<file path="src/rtl/hamming_pkg.sv">
// Shared types and sizing helpers for the Hamming-distance datapath
// (feeder, accumulator and downstream comparator).
package hamming_pkg;

  localparam int unsigned HAM_N     = 32;
  localparam int unsigned HAM_CNT_W = 6;

  typedef enum logic [2:0] {
    StIdle,
    StClr,
    StShift,
    StCapt,
    StDone
  } feeder_state_t;

  function automatic int unsigned cnt_width(input int unsigned n);
    return $clog2(n + 1);
  endfunction

endpackage

</file>
<file path="src/rtl/hamming_piso.sv">
// N-bit parallel-in serial-out register: parallel load, right shift with zero fill.
module hamming_piso #(
  parameter int unsigned N = 32
) (
  input  logic         clk_i,
  input  logic         rst_ni,
  input  logic         load_i,
  input  logic         shift_i,
  input  logic [N-1:0] din_i,
  output logic         dout_lsb_o
);

  logic [N-1:0] sh_q, sh_d;

  always_comb begin
    sh_d = sh_q;
    if (load_i) begin
      sh_d = din_i;
    end else if (shift_i) begin
      sh_d = {1'b0, sh_q[N-1:1]};
    end
  end

  always_ff @(posedge clk_i or negedge rst_ni) begin
    if (!rst_ni) begin
      sh_q <= '0;
    end else begin
      sh_q <= sh_d;
    end
  end

  assign dout_lsb_o = sh_q[0];

endmodule

</file>
<file path="src/rtl/hamming_serial_feeder.sv">
// Sequencer that streams two N-bit words LSB-first into the bit-serial Hamming
// accumulator and returns the captured count over a valid/ready handshake.
module hamming_serial_feeder
  import hamming_pkg::*;
#(
  parameter int unsigned N     = HAM_N,
  parameter int unsigned CNT_W = HAM_CNT_W
) (
  input  logic             clk_i,
  input  logic             rst_ni,
  input  logic             in_valid_i,
  output logic             in_ready_o,
  input  logic [N-1:0]     g_word_i,
  input  logic [N-1:0]     e_word_i,
  output logic             g_bit_o,
  output logic             e_bit_o,
  output logic             bit_valid_o,
  output logic             acc_clr_o,
  input  logic [CNT_W-1:0] acc_count_i,
  output logic             out_valid_o,
  input  logic             out_ready_i,
  output logic [CNT_W-1:0] out_count_o,
  output logic             busy_o
);

  localparam int unsigned    IdxW    = $clog2(N);
  localparam logic [IdxW-1:0] IdxLast = IdxW'(N - 1);

  // The count reaches N, so the width must hold N without wrapping.
  if (CNT_W < cnt_width(N)) begin : g_cnt_w_check
    $error("CNT_W is too narrow to hold a count of N");
  end

  feeder_state_t    state_q, state_d;
  logic [IdxW-1:0]  idx_q, idx_d;
  logic [CNT_W-1:0] cnt_q, cnt_d;
  logic             load, shift;
  logic             g_lsb, e_lsb;

  hamming_piso #(.N(N)) u_g_piso (
    .clk_i      (clk_i),
    .rst_ni     (rst_ni),
    .load_i     (load),
    .shift_i    (shift),
    .din_i      (g_word_i),
    .dout_lsb_o (g_lsb)
  );

  hamming_piso #(.N(N)) u_e_piso (
    .clk_i      (clk_i),
    .rst_ni     (rst_ni),
    .load_i     (load),
    .shift_i    (shift),
    .din_i      (e_word_i),
    .dout_lsb_o (e_lsb)
  );

  always_comb begin
    state_d     = state_q;
    idx_d       = idx_q;
    cnt_d       = cnt_q;
    load        = 1'b0;
    shift       = 1'b0;
    in_ready_o  = 1'b0;
    bit_valid_o = 1'b0;
    acc_clr_o   = 1'b0;
    out_valid_o = 1'b0;
    unique case (state_q)
      StIdle: begin
        in_ready_o = 1'b1;
        if (in_valid_i) begin
          load    = 1'b1;
          idx_d   = '0;
          state_d = StClr;
        end
      end
      StClr: begin
        acc_clr_o = 1'b1;
        state_d   = StShift;
      end
      StShift: begin
        bit_valid_o = 1'b1;
        shift       = 1'b1;
        if (idx_q == IdxLast) begin
          idx_d   = '0;
          state_d = StCapt;
        end else begin
          idx_d = idx_q + IdxW'(1);
        end
      end
      StCapt: begin
        // Accumulator output already includes bit N-1 here.
        cnt_d   = acc_count_i;
        state_d = StDone;
      end
      StDone: begin
        out_valid_o = 1'b1;
        if (out_ready_i) begin
          state_d = StIdle;
        end
      end
      default: state_d = StIdle;
    endcase
  end

  always_ff @(posedge clk_i or negedge rst_ni) begin
    if (!rst_ni) begin
      state_q <= StIdle;
      idx_q   <= '0;
      cnt_q   <= '0;
    end else begin
      state_q <= state_d;
      idx_q   <= idx_d;
      cnt_q   <= cnt_d;
    end
  end

  // Gated so the free-running accumulator adds zero outside SHIFT.
  assign g_bit_o     = bit_valid_o & g_lsb;
  assign e_bit_o     = bit_valid_o & e_lsb;
  assign out_count_o = cnt_q;
  assign busy_o      = (state_q != StIdle);

endmodule

</file>
<file path="config.mk">
export PLATFORM = ihp-sg13g2
export DESIGN_NAME = hamming_serial_feeder
export DESIGN_NICKNAME = d
export VERILOG_FILES = /design/src/rtl/hamming_pkg.sv /design/src/rtl/hamming_piso.sv /design/src/rtl/hamming_serial_feeder.sv
export SDC_FILE = /design/constraint.sdc
export NUM_CORES = 1
export LEC_CHECK = 0
export ABC_CLOCK_PERIOD_IN_PS = 2200
export BUFFER_PORTS_ARGS = -buffer_cell sg13g2_buf_2
export CAP_MARGIN = 10
export CORE_UTILIZATION = 50
export CTS_CLUSTER_SIZE = 6
export DETAILED_ROUTE_END_ITERATION = 8
export HOLD_SLACK_MARGIN = 0.12
export PLACE_DENSITY = 0.75
export SETUP_SLACK_MARGIN = 0.2
export SLEW_MARGIN = 0
export SYNTH_ARGS = -nofsm -noshare
export SYNTH_HDL_FRONTEND = slang
export SYNTH_SLANG_ARGS = --single-unit
</file>
<file path="constraint.sdc">
create_clock -name clk_i -period 2.2 [get_ports clk_i]
set_clock_uncertainty 0.05 [all_clocks]
set_input_delay 0.22 -clock clk_i [delete_from_list [all_inputs] [get_ports clk_i]]
set_output_delay 0.22 -clock clk_i [all_outputs]
set_load 0.02 [all_outputs]
</file>
==> results of run 1 <==
==> flip-flops by register name, summed over array words and instances, names as in the netlist <==
name,count
idx_q,5
out_count_o,6
state_q,3
u_e_piso.sh_q,32
u_g_piso.sh_q,32
==> stage by stage <==
step	util, %	hold slack [ns]
CTS	71.8	0.206
detailed placement	59.7	0.250
floorplan	-	0.227
global route	71.8	0.228
global placement	59.7	0.245
finish	71.8	0.219
==> synthesized netlist by cell type, drive strengths merged (2+ instances only) <==
cell type	number
nor3	2
o21ai	68
dfrbpq	78
inv	10
and2	2
or2	2
nand2	2
nor4	2
buf	46
nand3	193
a21oi	2
nor2	4
mux2	7
nand4	2
==> metal layers <==
metal / vias to the layer above / share of wire, % / GRT usage [%]
Metal1: 2025 / - / -
Metal2: 1830 / 54 / 25.6
Metal3: 131 / 41 / 13.6
Metal4: 0 / 5.1 / 0.604
Metal5: - / 0 / 0
==> power breakdown <==
| group | internal (mW) | switching (mW) |
|---|---|---|
| Sequential | 2.84 | 0.233 |
| Clock | 0.550 | 0.359 |
| Combinational | 0.723 | 1.10 |
==> cells in the final DEF, fill, tap and decap left out <==
cell type and instances:
nand3_1 193, buf_2 87, dfrbpq_1 78, dlygate4sd3_1 74, buf_1 73, o21ai_1 68
buf_8 16, inv_1 12, mux2_1 7, nor2_1 4, or2_1 2, and2_1 2
a21oi_1 2, nand2_1 2, nor4_1 2, nand4_1 2, buf_4 2, and3_1 1
or3_1 1, nor3_2 1, nand3b_1 1, or4_1 1, and4_1 1, nor3_1 1
nand2b_1 1, a22oi_1 1
==> worst paths after layout <==
path / from / endpoint / cells after the start
max in group asynchronous: rst_ni / u_g_piso.sh_q[14] / 4
min in group asynchronous: rst_ni / out_count_o[3] / 2
hold / removal: in_valid_i / u_e_piso.sh_q[16] / 4
setup / recovery: state_q[1] / busy_o / 5
hold reg to reg: u_g_piso.sh_q[31] / u_g_piso.sh_q[31] / 2
setup reg to reg: state_q[1] / u_e_piso.sh_q[20] / 6
==> cell type report <==
type                    count  share of cell area [%]
repair buffers            235                    26.6
multi-input cells         293                    28.7
clock buffers              17                    4.10
flip-flops and latches     78                    39.9
inverters                  10                   0.569
clock inverters             2                   0.114
==> cells by family after synthesis <==
kind of cell / Yosys count
AOI/OAI and AO/OA: 71
buffers and inverters: 56
DFF: 78
muxes: 7
and+or+nand+nor: 215
==> critical path: cells and delay by family, from the launching register on <==
family | cells | cell delay (ns)
flip-flops | 1 | 0.22
AND/OR/NAND/NOR | 1 | 0.20
buffers and inverters | 4 | 0.56
==> impl_metrics.sql, run 1 <==
INSERT INTO impl_metrics (metric_group, metric, value, unit) VALUES
('synth', 'synthFlopType', 'dfrbpq_1', ''),
('sta', 'timing.final.crit_share', '71.6', '%'),
('global_route', 'via_count_of_the_first_global_routing_pass', '4060', ''),
('clock_tree', 'clkTransAtPathRegs', '0.03', 'ns'),
('detailed_routing', 'drc', '0', ''),
('pwr', 'leakage', '318', 'nW'),
('finish', 'design_area', '9570', 'um2'),
('die', 'num_io_pins', '87', ''),
('worst_setup_path', 'setup.worst_path.end_class', 'output port', ''),
('finish', 'drive_above_1_share', '16.7', '%'),
('sta', 'max_freq', '0.635', 'GHz'),
('die', 'initial_core_util', '52.4', '%'),
('finish', 'multi_input_comb_area', '2750', 'um2'),
('worst_setup_path', 'path_max_fanout', '7', ''),
('status', 'failing_checks', 'max-fanout violations', ''),
('synth', 'cell_types_occupying_the_most_area_after_synthesis', 'dfrbpq_1, nand3_1, o21ai_1', ''),
('synth', 'largest_family_of_logic_cells_by_synthesized_area', 'simple AND/OR/NAND/NOR gates', ''),
('status', 'outcome', 'finished, violations left', ''),
('clock_tree', 'cts_setup_buffers', '0', ''),
('synth', 'netlist_instances', '427', ''),
('detailed_routing', 'drtPass1Iterations', '4', ''),
('placed_design', 'dpl_worst_slack', '0.843', 'ns'),
('detailed_routing', 'antenna_left', '0', ''),
('worst_setup_path', 'cells_along_the_critical_path', 'nor3_2, buf_1, buf_1, inv_1, buf_2', ''),
('worst_setup_path', 'worst_path_max_delay_cell', 'dfrbpq_1', ''),
('worst_setup_path', 'worstPathRequired', '1.93', 'ns'),
('sta', 'pins_over_their_fanout_limit', '1', ''),
('synth', 'syn-num-nets', '501', ''),
('synth', 'post_synth.cell_area_avg', '16.4', 'um2'),
('synth', 'synth.largest_area_cell', 'dfrbpq_1', ''),
('pwr', 'vdd_drop_max', '6.95', 'mV'),
('worst_setup_path', 'worst-setup-path-type', 'flop to output port', ''),
('detailed_routing', 'detail_route.iter0.violations', '235', ''),
('clock_tree', 'clock_path_buffers', '2', ''),
('finish', 'final-instance-count-excl-fill', '635', ''),
('sta', 'timing.final.crit_period', '1.58', 'ns'),
('run', 'max_cap_violations', '0', ''),
('sta', 'rsz0062_at_grt', 'no', ''),
('detailed_routing', 'drt-wirelength-per-cell', '25.1', 'um'),
('clock_tree', 'clockRootBuffer', 'buf_4', ''),
('worst_setup_path', 'reg2reg_slack', '0.65', 'ns'),
('clock_tree', 'h-tree-depth', '4', ''),
('sta', 'fin_setup_tns', '0', 'ns'),
('synth', 'flip_flop_and_latch_count_after_synthesis', '78', ''),
('finish', 'n_fill_cell', '590', ''),
('die', 'die_height', '153', 'um'),
('global_route', 'gr-total-overflow', '0', ''),
('sta', 'slew_at_the_pin_with_the_worst_max_slew_slack', '0.371', 'ns'),
('pwr', 'design_power_total', '5.81', 'mW'),
('synth', 'seq_area_frac_synth', '54.7', '%'),
('clock_tree', 'tritoncts.num_buffers', '17', ''),
('sta', 'maxSlewHeadroom', '85.2', '%'),
('finish', 'antennaDiodeCount', '0', ''),
('sta', 'final_max_slew_viol_count', '0', ''),
('synth', 'synthXorXnorAreaFrac', '0', '%'),
('global_route', 'grtUsageTotal', '9.56', '%'),
('placed_design', 'placedCellCount', '542', ''),
('clock_tree', 'post_cts_hold_buffer_count', '74', ''),
('worst_setup_path', 'start_kind', 'flop', ''),
('finish', 'sequential_cell_area', '3820', 'um2'),
('hold_path', 'type_of_the_worst_min_delay_path', 'input pin to flop', ''),
('die', 'die_area', '23500', 'um2'),
('die', 'die_x', '153', 'um'),
('die', 'core-area', '13300', 'um2'),
('detailed_routing', 'wl', '15900', 'um'),
('synth', 'post_synth_instance_area', '6990', 'um2'),
('global_route', 'antenna_found_initial', '0', ''),
('synth', 'yosysWarnings', '1', ''),
('finish', 'design.final.nets', '709', ''),
('detailed_routing', 'wl_metal2', '8530', 'um'),
('worst_setup_path', 'cp_data_arrival_time', '1.31', 'ns');
Power figures use the tool's default switching activity.
==> run 2: changes to the inputs <==
ABC_AREA = 1   (was unset)
ABC_CLOCK_PERIOD_IN_PS = 1480   (was 2200)
clock period = 1.48 ns   (was 2.2 ns; I/O delays follow)
==> run 2 against run 1 <==
The flow still finishes with violations (max-fanout violations). Clock power is 49% higher. Synthesized cell count fell by 4.7%. Critical path type unchanged. Count of clock-buffer cells in the layout unchanged. Sequential cell count unchanged. Cell area fell by 1.9%. Sequential power up 48%. Critical path depth unchanged. Area after synthesis fell by 0.68%. Combinational power is 35% higher. Global-route usage down 1.2 points.
==> impl_metrics.sql, run 2 <==
INSERT INTO impl_metrics (metric_group, metric, value, unit) VALUES
('status', 'outcome', 'finished, violations left', ''),
('status', 'failing_checks', 'max-fanout violations', ''),
('finish', 'design_area', '9390', 'um2'),
('finish', 'synthToLayoutAreaGrowth', '35.3', '%'),
('die', 'core-area', '13300', 'um2'),
('sta', 'final_max_slew_viol_count', '0', ''),
('synth', 'netlist_instances', '407', ''),
('clock_tree', 'clock_path_buffers', '2', ''),
('detailed_routing', 'drtPass1Iterations', '4', ''),
('clock_tree', 'clkTransAtPathRegs', '0.04', 'ns'),
('clock_tree', 'clk_latency', '0.33', 'ns'),
('finish', 'most-common-layout-cells', 'nand2_1, buf_2, dfrbpq_1', ''),
('worst_setup_path', 'worstPathRequired', '1.28', 'ns'),
('worst_setup_path', 'cp_data_arrival_time', '1.00', 'ns'),
('finish', 'drive_above_1_share', '29.9', '%'),
('global_route', 'grt_start_max_net_pins', '17', ''),
('worst_setup_path', 'start_kind', 'flop', ''),
('worst_setup_path', 'setup.worst_path.end_class', 'output port', ''),
('finish', 'leading_cell_type_in_the_layout_fill_and_taps_excluded', 'nand2_1', ''),
('clock_tree', 'h-tree-depth', '4', ''),
('synth', 'flip_flop_and_latch_count_after_synthesis', '78', ''),
('synth', 'seq_area_frac_synth', '55.1', '%'),
('placed_design', 'placedCellCount', '523', ''),
('worst_setup_path', 'worst-setup-path-type', 'flop to output port', ''),
('clock_tree', 'cts_tree', 'built', ''),
('run', 'max_cap_violations', '0', ''),
('detailed_routing', 'drc', '0', ''),
('sta', 'fin_setup_tns', '0', 'ns'),
('detailed_routing', 'routed-wl-metal4', '354', 'um'),
('finish', 'design.final.nets', '692', ''),
('hold_path', 'type_of_the_worst_min_delay_path', 'flop to flop', ''),
('synth', 'cell_types_occupying_the_most_area_after_synthesis', 'dfrbpq_1, nand2_1, nand2_2', ''),
('synth', 'post_synth_most_frequent_cells', 'nand2_1, dfrbpq_1, nand3_1', ''),
('die', 'die_area', '23300', 'um2'),
('pwr', 'design_power_total', '8.37', 'mW'),
('clock_tree', 'tritoncts_num_sinks', '78', ''),
('detailed_routing', 'wl', '14000', 'um'),
('synth', 'yosysWarnings', '1', ''),
('synth', 'share_of_the_synthesized_area_in_the_top_cell_type', '55.1', '%'),
('die', 'die_x', '153', 'um'),
('detailed_routing', 'route.metal3.wl', '5920', 'um'),
('global_route', 'grtUsageTotal', '8.37', '%'),
('placed_design', 'dpl_worst_slack', '0.300', 'ns'),
('synth', 'synth.largest_area_cell', 'dfrbpq_1', ''),
('die', 'die_height', '153', 'um'),
('finish', 'final-instance-count-excl-fill', '618', ''),
('die', 'tap_cell_count', '0', ''),
('detailed_routing', 'top_layer_used', 'Metal4', ''),
('synth', 'syn-num-nets', '481', ''),
('synth', 'post_synth_instance_area', '6940', 'um2'),
('pwr', 'vdd_drop_max', '17.9', 'mV'),
('global_route', 'via_count_of_the_first_global_routing_pass', '3545', ''),
('sta', 'setup_violations', '0', ''),
('pwr', 'power.share.sequential', '54.5', '%'),
('finish', 'final_util', '70.7', '%'),
('detailed_routing', 'via_count', '3291', ''),
('pwr', 'part_of_the_power_in_combinational_logic', '29.3', '%'),
('clock_tree', 'clockRootBuffer', 'buf_4', ''),
('sta', 'hold-worst-slack', '0.242', 'ns'),
('pwr', 'leakage', '326', 'nW'),
('global_route', 'antenna_found_initial', '0', ''),
('placed_design', 'place_area', '7690', 'um2'),
('worst_setup_path', 'critical_path.reg2reg.startpoint', 'state_q[0]', ''),
('finish', 'antennaDiodeCount', '0', ''),
('placed_design', 'detailed_place_hpwl', '9770', 'um'),
('sta', 'slew_at_the_pin_with_the_worst_max_slew_slack', '0.440', 'ns'),
('pwr', 'powerDensity', '892', 'nW/um2'),
('sta', 'timing.final.crit_period', '1.20', 'ns'),
('synth', 'synthFlopType', 'dfrbpq_1', ''),
('pwr', 'internal_power', '6.15', 'mW'),
('sta', 'max_freq', '0.835', 'GHz'),
('clock_tree', 'tritoncts.num_buffers', '17', ''),
('finish', 'n_fill_cell', '604', ''),
('synth', 'post_synth.cell_area_avg', '17.0', 'um2'),
('synth', 'library_cell_with_the_highest_instance_count_after_synthesis', 'nand2_1', ''),
('sta', 'final-hold-violation-count', '0', ''),
('sta', 'maxSlewHeadroom', '82.5', '%'),
('detailed_routing', 'detail_route.iter0.violations', '196', ''),
('sta', 'timing.final.crit_share', '80.9', '%'),
('die', 'core.rowCount', '30', ''),
('worst_setup_path', 'path_max_fanout', '6', ''),
('global_route', 'global_route_wire_length_before_repair', '22400', 'um'),
('detailed_routing', 'antenna_left', '0', ''),
('detailed_routing', 'drt-wirelength-per-cell', '22.6', 'um'),
('hold_path', 'hp-start', 'u_g_piso.sh_q[31]', ''),
('pwr', 'power_switching_share', '26.5', '%'),
('global_route', 'gr-total-overflow', '0', ''),
('placed_design', 'placement.io_buffers', '86', ''),
('synth', 'synth.lib_cells_used.distinct', '21', ''),
('die', 'initial_core_util', '52.2', '%'),
('worst_setup_path', 'setup.worst_path.start', 'state_q[1]', ''),
('die', 'num_io_pins', '87', ''),
('placed_design', 'gp_congestion', '0.527', ''),
('pwr', 'power_frac_clock', '16.3', '%'),
('sta', 'post-route-worst-setup-slack', '0.282', 'ns'),
('detailed_routing', 'vias_per_cell', '5.33', ''),
('pwr', 'reported_net_switching_power', '2.22', 'mW'),
('sta', 'rsz0062_at_grt', 'no', ''),
('sta', 'pins_over_their_fanout_limit', '1', ''),
('detailed_routing', 'wl_metal2', '7690', 'um');
==> run 2: cell type report <==
| class | count | area, um2 | area share, % |
|---|---|---|---|
| clock buffers | 17 | 392 | 4.18 |
| clock inverters | 2 | 10.9 | 0.116 |
| repair buffers | 213 | 2470 | 26.3 |
| multi-input cells | 297 | 2600 | 27.7 |
| flip-flops and latches | 78 | 3820 | 40.7 |
| inverters | 11 | 85.3 | 0.909 |
==> run 2: logic make-up (layout without fill, tap and decap cells) <==
group,after synthesis,count (layout),synth area share (%)
simple gates,282,282,34.8
compound gates,9,9,1.18
mux,6,6,1.57
flops,78,78,55.1
buf+inv,32,243,7.40
==> run 2: worst paths after layout <==
path,endpoint,slack [ns],cells past startpoint
setup reg to reg,u_g_piso.sh_q[4],0.29,10
hold / removal,u_g_piso.sh_q[31],0.24,2
setup / recovery,bit_valid_o,0.28,5
max in group asynchronous,idx_q[3],0.50,4
min in group asynchronous,u_g_piso.sh_q[14],0.36,2
hold reg to reg,u_g_piso.sh_q[31],0.24,2
==> run 2: power groups by stage <==
stage	Combinational, mW	Clock [mW]	Sequential, mW
floorplan	1.75	0	4.53
global placement	2.12	0	4.55
detailed placement	2.20	0	4.57
CTS	2.37	1.38	4.55
global route	2.75	1.47	4.62
finish	2.45	1.36	4.56
==> run 2: metal layers <==
layer   global-route usage, %  up-vias
Metal3                   12.6       60
Metal2                   22.0     1451
Metal4                      0        0
Metal5                      0        -
Metal1                      -     1780
==> run 2: critical path, stage by stage (launching register included) <==
cell and delay (ns):
dfrbpq_1 0.25, nand2_2 0.11, inv_4 0.05, buf_8 0.08, buf_4 0.10, buf_8 0.08
==> run 2: repair_timing <==
| item | CTS | global route |
|---|---|---|
| hold buffers | 73 | 0 |
| pin swaps | 1 | 0 |
| setup buffers | 2 | 1 |
| endpoints found under the setup margin | 1 | 41 |
| endpoints found under the hold margin | 76 | 0 |
| gates resized for setup | 3 | 12 |
